### config.mk
export PLATFORM = ihp-sg13g2
export DESIGN_NAME = rr_mux_arbiter
export DESIGN_NICKNAME = d
export VERILOG_FILES = /design/src/rtl/mux_pkg.sv /design/src/rtl/rr_priority_pick.sv /design/src/rtl/rr_mux_arbiter.sv
export SDC_FILE = /design/constraint.sdc
export NUM_CORES = 1
export LEC_CHECK = 0
export ABC_AREA = 0
export BUFFER_PORTS_ARGS = -buffer_cell sg13g2_buf_2
export CORE_MARGIN = 20
export CORE_UTILIZATION = 35
export DETAILED_ROUTE_END_ITERATION = 8
export PLACE_DENSITY = 0.57
export REMOVE_ABC_BUFFERS = 1
export SETUP_SLACK_MARGIN = 0.3
export SYNTH_ARGS = -nofsm -noshare
export SYNTH_HDL_FRONTEND = slang
export SYNTH_HIERARCHICAL = 1
export SYNTH_SLANG_ARGS = --single-unit
### constraint.sdc
create_clock -name clk -period 1.5 [get_ports clk]
set_clock_uncertainty 0.1 [all_clocks]
set_input_delay 0.15 -clock clk [delete_from_list [all_inputs] [get_ports clk]]
set_output_delay 0.15 -clock clk [all_outputs]
set_load 0.02 [all_outputs]
### src/rtl/mux_pkg.sv
// Shared constants and helpers for the round-robin registered multiplexer.
package mux_pkg;

  localparam logic MODE_MANUAL      = 1'b0;
  localparam logic MODE_ROUND_ROBIN = 1'b1;

  // Width of a channel index; never below one bit.
  function automatic int sel_width(input int n);
    return (n <= 2) ? 1 : $clog2(n);
  endfunction

  function automatic int next_idx(input int idx, input int n);
    return (idx + 1 >= n) ? 0 : idx + 1;
  endfunction

endpackage

### src/rtl/rr_priority_pick.sv
// Rotating priority picker: first set request at or after start_i, wrapping.
module rr_priority_pick
  import mux_pkg::*;
#(
  parameter int CHANNELS = 4,
  parameter int SEL_W    = sel_width(CHANNELS)
) (
  input  logic [CHANNELS-1:0] req_i,
  input  logic [SEL_W-1:0]    start_i,
  output logic [CHANNELS-1:0] grant_o,
  output logic [SEL_W-1:0]    idx_o,
  output logic                any_o
);

  logic [2*CHANNELS-1:0] reqDbl;
  logic [CHANNELS-1:0]   rotReq;
  logic [SEL_W-1:0]      offset;
  logic [SEL_W:0]        idxSum;
  logic                  found;

  // Doubling the vector lets a plain shift act as a rotate toward bit 0.
  always_comb begin
    reqDbl = {req_i, req_i} >> start_i;
    rotReq = reqDbl[CHANNELS-1:0];
    offset = '0;
    found  = 1'b0;
    for (int i = 0; i < CHANNELS; i++) begin
      if (!found && rotReq[i]) begin
        found  = 1'b1;
        offset = SEL_W'(i);
      end
    end
    idxSum = {1'b0, start_i} + {1'b0, offset};
    if (idxSum >= (SEL_W+1)'(CHANNELS)) begin
      idxSum = idxSum - (SEL_W+1)'(CHANNELS);
    end
    idx_o   = idxSum[SEL_W-1:0];
    any_o   = found;
    grant_o = '0;
    if (found) begin
      grant_o[idx_o] = 1'b1;
    end
  end

endmodule

### src/rtl/rr_mux_arbiter.sv
// N-channel registered multiplexer with manual or round-robin selection and
// valid/ready handshaking on every input and on the output.
module rr_mux_arbiter
  import mux_pkg::*;
#(
  parameter int WIDTH    = 4,
  parameter int CHANNELS = 4,
  parameter int SEL_W    = sel_width(CHANNELS)
) (
  input  logic                        clk,
  input  logic                        reset,
  input  logic                        mode,
  input  logic [SEL_W-1:0]            sel,
  input  logic [CHANNELS-1:0]         in_valid,
  input  logic [CHANNELS*WIDTH-1:0]   in_data,
  output logic [CHANNELS-1:0]         in_ready,
  output logic                        out_valid,
  output logic [WIDTH-1:0]            out_data,
  output logic [SEL_W-1:0]            out_chan,
  input  logic                        out_ready
);

  logic                outValid_q, outValid_d;
  logic [WIDTH-1:0]    outData_q, outData_d;
  logic [SEL_W-1:0]    outChan_q, outChan_d;
  logic [SEL_W-1:0]    ptr_q, ptr_d;

  logic [SEL_W-1:0]    rrStart;
  logic [CHANNELS-1:0] rrGrant;
  logic [SEL_W-1:0]    rrIdx;
  logic                rrAny;

  logic [CHANNELS-1:0] manGrant;
  logic [CHANNELS-1:0] grant;
  logic [SEL_W-1:0]    winIdx;
  logic [WIDTH-1:0]    winData;
  logic                anyGrant;
  logic                loadEn;
  logic                inXfer;

  assign rrStart = SEL_W'(next_idx(int'(ptr_q), CHANNELS));

  rr_priority_pick #(
    .CHANNELS (CHANNELS),
    .SEL_W    (SEL_W)
  ) u_pick (
    .req_i   (in_valid),
    .start_i (rrStart),
    .grant_o (rrGrant),
    .idx_o   (rrIdx),
    .any_o   (rrAny)
  );

  // Out-of-range selects simply match no channel, so no grant is issued.
  always_comb begin
    manGrant = '0;
    for (int i = 0; i < CHANNELS; i++) begin
      if (sel == SEL_W'(i) && in_valid[i]) begin
        manGrant[i] = 1'b1;
      end
    end
  end

  always_comb begin
    grant   = (mode == MODE_ROUND_ROBIN) ? rrGrant : manGrant;
    winIdx  = (mode == MODE_ROUND_ROBIN) ? rrIdx : sel;
    winData = '0;
    for (int i = 0; i < CHANNELS; i++) begin
      if (grant[i]) begin
        winData = in_data[i*WIDTH +: WIDTH];
      end
    end
  end

  assign anyGrant = |grant;
  assign loadEn   = !outValid_q || out_ready;
  assign inXfer   = anyGrant && loadEn && !reset;
  assign in_ready = (reset || !loadEn) ? '0 : grant;

  // Next-state: load on transfer, drain when empty-handed, hold under backpressure.
  always_comb begin
    outValid_d = outValid_q;
    outData_d  = outData_q;
    outChan_d  = outChan_q;
    ptr_d      = ptr_q;
    if (loadEn) begin
      if (anyGrant) begin
        outValid_d = 1'b1;
        outData_d  = winData;
        outChan_d  = winIdx;
      end else begin
        outValid_d = 1'b0;
      end
    end
    if (inXfer && mode == MODE_ROUND_ROBIN) begin
      ptr_d = rrIdx;
    end
  end

  // Pointer resets to the last channel so channel 0 wins the first search.
  always_ff @(posedge clk) begin
    if (reset) begin
      outValid_q <= 1'b0;
      outData_q  <= '0;
      outChan_q  <= '0;
      ptr_q      <= SEL_W'(CHANNELS - 1);
    end else begin
      outValid_q <= outValid_d;
      outData_q  <= outData_d;
      outChan_q  <= outChan_d;
      ptr_q      <= ptr_d;
    end
  end

  assign out_valid = outValid_q;
  assign out_data  = outData_q;
  assign out_chan  = outChan_q;

endmodule
==> results of run 1 <==
-- stage by stage --
step / utilization / cells
2_1_floorplan: - / 129
3_3_place_gp: 0.482 / 187
3_5_place_dp: 0.482 / 187
4_1_cts: 0.510 / 197
5_1_grt: 0.531 / 199
6_report: 0.531 / 199
-- power by group through the flow --
| stage | logic, mW | registers [mW] | clock network (mW) |
|---|---|---|---|
| 2_1_floorplan | 0.193 | 0.413 | 0 |
| 3_5_place_dp | 0.374 | 0.394 | 0 |
| 5_1_grt | 0.478 | 0.392 | 0.116 |
| 6_report | 0.433 | 0.389 | 0.103 |
| 3_3_place_gp | 0.371 | 0.393 | 0 |
| 4_1_cts | 0.405 | 0.389 | 0.107 |
-- placed cells by master, fill, tap and decap left out --
master and count:
a22oi_1 2, nand2_1 1, and3_1 1, dfrbpq_1 8
nand2b_1 2, nand2_2 2, nor2b_1 8, a21oi_1 10
a21oi_2 7, a21o_1 9, nor2_1 7, o21ai_1 11
and2_2 2, nor2_2 6, buf_1 21, buf_4 1
a221oi_1 5, or2_1 4, nor3_2 1, nand3_1 5
nand4_1 1, tiehi 9, inv_4 1, nor3_1 6
dfrbpq_2 1, nor2b_2 2, and4_2 1, buf_2 44
inv_1 10, xor2_1 1, and2_1 4, buf_8 3
mux2_1 3
-- final timing paths --
kind                                               start                  endpoint  slack, ns  cells after the start
worst max-delay path               ptr_q[1]$_SDFFE_PP1P_  out_data[2]$_SDFFE_PP0P_      -0.08                     10
worst min-delay path                               reset    out_valid$_SDFFE_PP0P_       0.05                      2
worst max register to register     ptr_q[1]$_SDFFE_PP1P_  out_data[2]$_SDFFE_PP0P_      -0.08                     10
worst min register to register  out_chan[1]$_SDFFE_PP0P_  out_chan[1]$_SDFFE_PP0P_       0.21                      2
-- final cells by class --
cell class / instances / share of cell area
Multi-Input combinational cell: 101 / 0.472
Timing Repair Buffer: 66 / 0.266
Clock inverter: 1 / 0.00238
Sequential cell: 9 / 0.193
Inverter: 10 / 0.0261
Tie cell: 9 / 0.0285
Clock buffer: 3 / 0.0119
-- registers in the layout, indices dropped and copies added, names as in the netlist --
name / flops
out_chan: 2
out_data: 4
out_valid: 1
ptr_q: 2
-- critical path, delay by kind of cell (launching register included) --
kind / cells / cell delay, ns
AOI/OAI and AO/OA: 3 / 0.30
xor gates and xnor gates: 1 / 0.16
DFF: 1 / 0.20
buffers and inverters: 1 / 0.11
and+or+nand+nor: 5 / 0.55
-- routing by layer --
| layer | GRT usage | vias up |
|---|---|---|
| Metal1 | - | 584 |
| Metal2 | 0.137 | 452 |
| Metal3 | 0.0881 | 24 |
| Metal4 | 0 | 0 |
| Metal5 | 0 | - |
-- timing repair --
item | CTS | global route
gates cloned | 0 | 0
setup endpoints to repair | 13 | 13
resized for setup | 14 | 16
setup buffers | 6 | 2
pin swaps | 12 | 14
hold endpoints to repair | 0 | 0
hold buffers | 0 | 0
==> impl_metrics.yaml, run 1 <==
run_status:
  status: "finished, violations left"
  violations: "setup timing"
sta:
  finalCritPeriodShare: 1.05
  tightestPinTransition_ns: 0.236
  finalSetupViolCount: 13
  slew_headroom: 0.906
  fin_crit_ns: 1.58
  fin_ws_ns: -0.0768
  final_hold_viol_count: 0
  rsz0062_at_grt: "yes"
  worst_hold_slack_ns: 0.0545
  fin_tns_setup_ns: -0.622
  drv_slew: 0
  max_freq_mhz: 634
  fanout_violations: 0
detailed_routing:
  postRouteAntennaNets: 0
  dr_total_vias: 1060
  first_pass_iters: 4
  wirelength_mm: 4.28
  drc_errors: 0
  first_iter_violations: 46
  wl_per_cell_um: 21.5
  highest_layer: "Metal4"
  wl_metal2_mm: 2.38
  avgViaCountPerCell: 5.33
  wl_metal4_um: 81
  metal3_length_mm: 1.82
synth:
  netlist_area_mm2: 0.00161
  avgSynthCellArea_um2: 12.7
  syn_inst: 126
  yosysWarnings: 4
global_route:
  gr-total-overflow: 0
  grt_pass1_wl_mm: 7.13
  antenna_found_initial: 0
  grt_max_degree: 9
  track_usage: 0.0548
  grt_pass1_vias: 1182
critical_path:
  crit_chain: "xor2_1 -> buf_8 -> a21oi_1 -> nor2_1 -> nor3_2 -> and2_1 -> a21oi_2 -> and4_2 -> nor3_1 -> a221oi_1"
  worstPathArrival_ns: 1.50
  critical_path_required_ns: 1.42
  cp-start-kind: "flop"
  end_kind: "flop"
  crit_fanout: 7
  crit_type: "flop to flop"
  critical-path-max-stage-delay_ns: 0.26
  crit_slowest_cell: "and4_2"
cts:
  cts.sinks: 9
  cts_made_buffers: 3
  insertion_delay_ns: 0.17
  cts_tree: "done"
  clockBufferDepth: 2
  h-tree-depth: 1
  clk_pin_slew_ns: 0.07
  cts_root_buf: "buf_2"
job:
  maxCapViolations: 0
final_layout:
  fin_nets: 226
  regArea_um2: 443
  drive_gt1_frac: 0.357
  area_growth_pct: 42.7
  n_fill_cell: 267
  multiInputGateArea_mm2: 0.00108
  final_cell_area_mm2: 0.00229
  n_antenna_cell: 0
power_and_ir_drop:
  cellInternalPower_mw: 0.627
  p_comb_frac: 0.468
  p_clk_frac: 0.111
  p_seq_frac: 0.421
  switching_share: 0.322
  leakage_nw: 138
  finalPower_mw: 0.925
  power.density_mw_per_mm2: 404
  switching_power_mw: 0.298
  ir_drop_mv: 4.03
floorplan:
  core_mm2: 0.00432
  num_rows: 17
  die_h_um: 108
  die_x_um: 108
  io_pins: 37
  die_area_mm2: 0.0116
  tap_cells: 0
  start_util: 0.372
placed_design:
  port_buffers: 36
  placed_area_mm2: 0.00208
  dp_hpwl_mm: 3.54
  gp_congestion: 0.539
  dp_slack_ns: -0.0926
worst_hold_path:
  hp-class: "input pin to flop"
Note: power is estimated with default switching activity, not from simulation.
==> run 2, diff against run 1 <==
Clock period 1.5 ns to 1.45 ns, I/O delays scaled along.
==> run 2 against run 1 <==
Against the previous run: the flow still finishes with violations (setup timing); total power up 2.1%; cell count up 0.50%; critical path depth unchanged; non-clock buffer count up 1; worst hold slack better by 0.011 ns; wire length up 1.9%; global-route usage about the same; design area unchanged; die area unchanged.
==> impl_metrics.yaml, run 2 (same netlist as run 1, synthesis figures left out) <==
power_and_ir_drop:
  finalPower_mw: 0.944
  power.density_mw_per_mm2: 412
  ir_drop_mv: 3.74
  leakage_nw: 137
critical_path:
  end_kind: "output pin"
  crit_fanout: 5
  cp-start-kind: "flop"
  worstPathArrival_ns: 1.32
  critical_path_required_ns: 1.21
  crit_type: "flop to output pin"
sta:
  final_hold_viol_count: 0
  finalSetupViolCount: 13
  fin_crit_ns: 1.56
  fin_tns_setup_ns: -1.23
  rsz0062_at_grt: "yes"
  fanout_violations: 0
  max_freq_mhz: 640
  drv_slew: 0
  tightestPinTransition_ns: 0.283
  fin_ws_ns: -0.113
  finalCritPeriodShare: 1.08
  slew_headroom: 0.887
worst_hold_path:
  hp-class: "input pin to flop"
detailed_routing:
  wirelength_mm: 4.37
  first_iter_violations: 47
  first_pass_iters: 4
  postRouteAntennaNets: 0
  wl_per_cell_um: 21.8
  dr_total_vias: 1047
  avgViaCountPerCell: 5.24
  drc_errors: 0
global_route:
  antenna_found_initial: 0
  grt_max_degree: 9
  grt_pass1_wl_mm: 6.96
  track_usage: 0.0547
  grt_pass1_vias: 1165
  gr-total-overflow: 0
floorplan:
  num_rows: 17
  start_util: 0.372
  io_pins: 37
  die_area_mm2: 0.0116
  die_x_um: 108
  core_mm2: 0.00432
  tap_cells: 0
  die_h_um: 108
cts:
  clk_pin_slew_ns: 0.07
  ctsHoldBuffers: 0
  cts_tree: "done"
  cts_root_buf: "buf_2"
  h-tree-depth: 1
  cts.sinks: 9
  clockBufferDepth: 2
  insertion_delay_ns: 0.17
  cts_made_buffers: 3
final_layout:
  instances_no_fill: 200
  fin_nets: 227
  drive_gt1_frac: 0.355
  n_antenna_cell: 0
  layout_commonest_cell: "buf_2"
  n_fill_cell: 279
  area_growth_pct: 42.7
  largest_register_ffs: 4
  final_cell_area_mm2: 0.00229
  final_cell_mix: "buf_2, buf_1, o21ai_1"
job:
  maxCapViolations: 0
placed_design:
  dp.cells: 190
  placed_area_mm2: 0.00212
  port_buffers: 36
  dp_hpwl_mm: 3.64
  gp_congestion: 0.538
  dp_slack_ns: -0.156
run_status:
  status: "finished, violations left"
  violations: "setup timing"
## run 2: changes by cell type in the layout (fill, tap and decap cells not counted), moves of 2 or more
cell and delta:
nor2_1 +3, buf_2 +2, nor2b_1 -2, nor2_2 -3, nor2b_2 +2
## run 2: critical path, cell delays in order, from the launching register on
cell      delay (ns)
dfrbpq_1        0.20
xor2_1          0.16
buf_8           0.12
nand2_2         0.07
a21oi_2         0.07
nor2b_2         0.11
a22oi_1         0.10
buf_2           0.10
buf_2           0.07
nor2_2          0.06
buf_8           0.09
## run 2: metal layers
layer	global-route usage	wire length (um)	share of wire
Metal2	0.132	2420	0.55
Metal5	0	0	0
Metal4	0	7	0.0016
Metal3	0.0916	1940	0.44
## run 2: path summary, 6_finish.rpt
check	from	endpoint	slack, ns	depth (start not counted)
setup / recovery	ptr_q[1]$_SDFFE_PP1P_	in_ready[3]	-0.11	10
hold / removal	reset	out_chan[0]$_SDFFE_PP0P_	0.07	2
setup reg to reg	ptr_q[0]$_SDFFE_PP1P_	out_data[3]$_SDFFE_PP0P_	-0.11	10
hold reg to reg	out_chan[1]$_SDFFE_PP0P_	out_chan[1]$_SDFFE_PP0P_	0.20	2
## run 2: report_power, final
part           switching [mW]  total, mW  internal (mW)
Sequential             0.0138      0.402          0.388
Clock                  0.0643      0.108         0.0435
Combinational           0.226      0.434          0.208
Total                   0.304      0.944          0.640
## run 2: through the flow
| stage | util | hold slack [ns] |
|---|---|---|
| after floorplan | - | 0.0977 |
| after global placement | 0.491 | 0.188 |
| after detailed placement | 0.491 | 0.187 |
| after CTS | 0.524 | 0.0597 |
| after global routing | 0.531 | 0.0727 |
| final | 0.531 | 0.0659 |
## run 2: layout make-up
cell class / count / area [um^2] / share of cell area
clock buffers: 3 / 27.2 / 0.0119
clock inverters: 1 / 5.44 / 0.00238
inverters: 10 / 56.2 / 0.0245
multi-input cells: 101 / 1080 / 0.472
flip-flops and latches: 9 / 443 / 0.193
tie cells: 9 / 65.3 / 0.0285
repair buffers: 67 / 613 / 0.268
## run 2: what timing repair did
action                     CTS  global route
setup endpoints to repair   13            13
cloned                       0             0
pin swaps                   10            11
setup buffers                6             0
gates resized for setup     16             9
==> run 3, diff against run 2 <==
Settings changed: CELL_PAD_IN_SITES_DETAIL_PLACEMENT set to 0, CELL_PAD_IN_SITES_GLOBAL_PLACEMENT set to 1, CORE_UTILIZATION 35 to 34, GPL_ROUTABILITY_DRIVEN set to 0, PLACE_DENSITY 0.57 to 0.73.
==> run 3 against run 2 <==
Against the previous run: critical endpoint is now out_data[1]$_SDFFE_PP0P_; highest routed layer unchanged; via count increased by 7.4%; the flow still finishes with violations (setup timing); global-route usage decreased by 0.22 points; die area increased by 1.8%; largest cell class unchanged; critical path depth unchanged; critical path type is now flop to flop.
==> impl_metrics.yaml, run 3 (same netlist as run 1, synthesis figures left out) <==
run_status:
  status: "finished, violations left"
  violations: "setup timing"
power_and_ir_drop:
  cellInternalPower_mw: 0.644
  p_seq_frac: 0.425
  ir_drop_mv: 3.13
  p_clk_frac: 0.103
  power.density_mw_per_mm2: 407
  switching_share: 0.322
  finalPower_mw: 0.951
  leakage_nw: 137
  p_comb_frac: 0.472
  switching_power_mw: 0.306
critical_path:
  r2r_slack_ns: -0.15
  crit_slowest_cell: "and4_2"
  crit_type: "flop to flop"
  crit_start: "ptr_q[1]$_SDFFE_PP1P_"
  worstPathArrival_ns: 1.50
  critical_path_required_ns: 1.36
  critPathBufInv: 1
  path_delay_family: "simple AND/OR/NAND/NOR gates"
  cp-start-kind: "flop"
  endpoint: "out_data[1]$_SDFFE_PP0P_"
  reg2reg_to: "out_data[1]$_SDFFE_PP0P_"
  crit_cells: 10
  worstReg2RegStart: "ptr_q[1]$_SDFFE_PP1P_"
  reg2reg_depth: 10
  end_kind: "flop"
  critical-path-max-stage-delay_ns: 0.25
  crit_fanout: 6
  crit_chain: "xor2_1 -> buf_2 -> a21oi_2 -> nor2_2 -> nor3_2 -> and2_1 -> a21oi_2 -> and4_2 -> nor3_2 -> a221oi_1"
global_route:
  gr-total-overflow: 0
  grt_pass1_vias: 1115
  antenna_found_initial: 0
  track_usage: 0.0525
  grt_max_degree: 8
  grt_pass1_wl_mm: 7.01
final_layout:
  final_cell_area_mm2: 0.00234
  largest_register_ffs: 4
  area_growth_pct: 45.4
  instances_no_fill: 208
  fin_nets: 235
  final_cell_mix: "buf_2, buf_1, o21ai_1"
  n_antenna_cell: 0
  drive_gt1_frac: 0.389
  layout_commonest_cell: "buf_2"
  n_fill_cell: 277
detailed_routing:
  avgViaCountPerCell: 5.41
  wirelength_mm: 4.56
  dr_total_vias: 1125
  first_pass_iters: 4
  postRouteAntennaNets: 0
  wl_per_cell_um: 21.9
  drc_errors: 0
  first_iter_violations: 71
sta:
  rsz0062_at_grt: "yes"
  tightestPinTransition_ns: 0.257
  finalCritPeriodShare: 1.10
  drv_slew: 0
  slew_headroom: 0.897
  max_freq_mhz: 627
  finalSetupViolCount: 13
  final_hold_viol_count: 0
  fin_ws_ns: -0.145
  fin_crit_ns: 1.60
  fanout_violations: 0
cts:
  clockBufferDepth: 2
  cts.sinks: 9
  insertion_delay_ns: 0.16
  clk_pin_slew_ns: 0.06
  cts_root_buf: "buf_2"
  h-tree-depth: 1
  cts_made_buffers: 3
  cts_tree: "done"
floorplan:
  num_rows: 17
  io_pins: 37
  start_util: 0.367
  tap_cells: 0
  die_h_um: 109
  die_area_mm2: 0.0118
  die_x_um: 109
  core_mm2: 0.00438
placed_design:
  dp_hpwl_mm: 3.64
  port_buffers: 36
  placed_area_mm2: 0.00212
  dp_slack_ns: -0.149
  dp.cells: 194
worst_hold_path:
  hp-class: "input pin to flop"
  hold_depth: 2
job:
  maxCapViolations: 0
-- run 3: changes by cell type in the layout (fill, tap and decap cells not counted), moves of 3 or more --
cell    delta
buf_2      +5
buf_1      +6
buf_8      -3
nor2_2     +3
nor2_1     -3
-- run 3: power by group through the flow --
stage / Sequential, mW / Combinational [mW] / Clock [mW]
6_report: 0.404 / 0.449 / 0.0980
5_1_grt: 0.407 / 0.493 / 0.115
2_1_floorplan: 0.427 / 0.199 / 0
3_5_place_dp: 0.407 / 0.383 / 0
3_3_place_gp: 0.406 / 0.381 / 0
4_1_cts: 0.402 / 0.409 / 0.103
-- run 3: worst reg2reg max path: cells and delay by family (launching register included) --
kind,cells,stage delay (ns)
simple gates,5,0.51
compound gates,3,0.34
flops,1,0.20
xor+xnor,1,0.16
buf+inv,1,0.13
-- run 3: layout make-up --
| cell class | instances | area (um^2) | area share |
|---|---|---|---|
| clock buffers | 3 | 27.2 | 0.0117 |
| clock inverters | 1 | 5.44 | 0.00233 |
| inverters | 10 | 58.1 | 0.0249 |
| flip-flops and latches | 9 | 445 | 0.190 |
| tie cells | 9 | 65.3 | 0.0280 |
| repair buffers | 75 | 631 | 0.270 |
| multi-input cells | 101 | 1100 | 0.472 |
-- run 3: how the worst min path moves through the flow --
stage                                          end  slack (ns)                      from
after floorplan           out_chan[0]$_SDFFE_PP0P_         0.1                     reset
after global placement    out_chan[1]$_SDFFE_PP0P_        0.18  out_chan[1]$_SDFFE_PP0P_
after detailed placement  out_data[2]$_SDFFE_PP0P_        0.19  out_data[2]$_SDFFE_PP0P_
after CTS                 out_chan[1]$_SDFFE_PP0P_        0.08                     reset
after global routing      out_chan[1]$_SDFFE_PP0P_        0.08                     reset
final                     out_chan[1]$_SDFFE_PP0P_        0.07                     reset
-- run 3: repair_timing --
action | in CTS | in global routing
resized for setup | 15 | 20
gates cloned | 0 | 0
hold buffers | 0 | 0
setup buffers | 6 | 4
setup endpoints to repair | 13 | 13
pin swaps | 10 | 12
-- run 3: routing by layer --
metal,GRT usage,wire length [um],vias to the layer above
Metal5,0,0,-
Metal4,0,35,0
Metal3,0.0735,1790,17
Metal2,0.146,2740,505
Metal1,-,-,603
-- run 3: metrics by stage --
step / hold WS (ns) / utilization / setup TNS, ns
2_1_floorplan: 0.0977 / - / -1.22
6_report: 0.0740 / 0.533 / -1.48
5_1_grt: 0.0822 / 0.533 / -2.54
3_3_place_gp: 0.180 / 0.484 / -0.755
3_5_place_dp: 0.194 / 0.484 / -0.944
4_1_cts: 0.0769 / 0.511 / -1.18
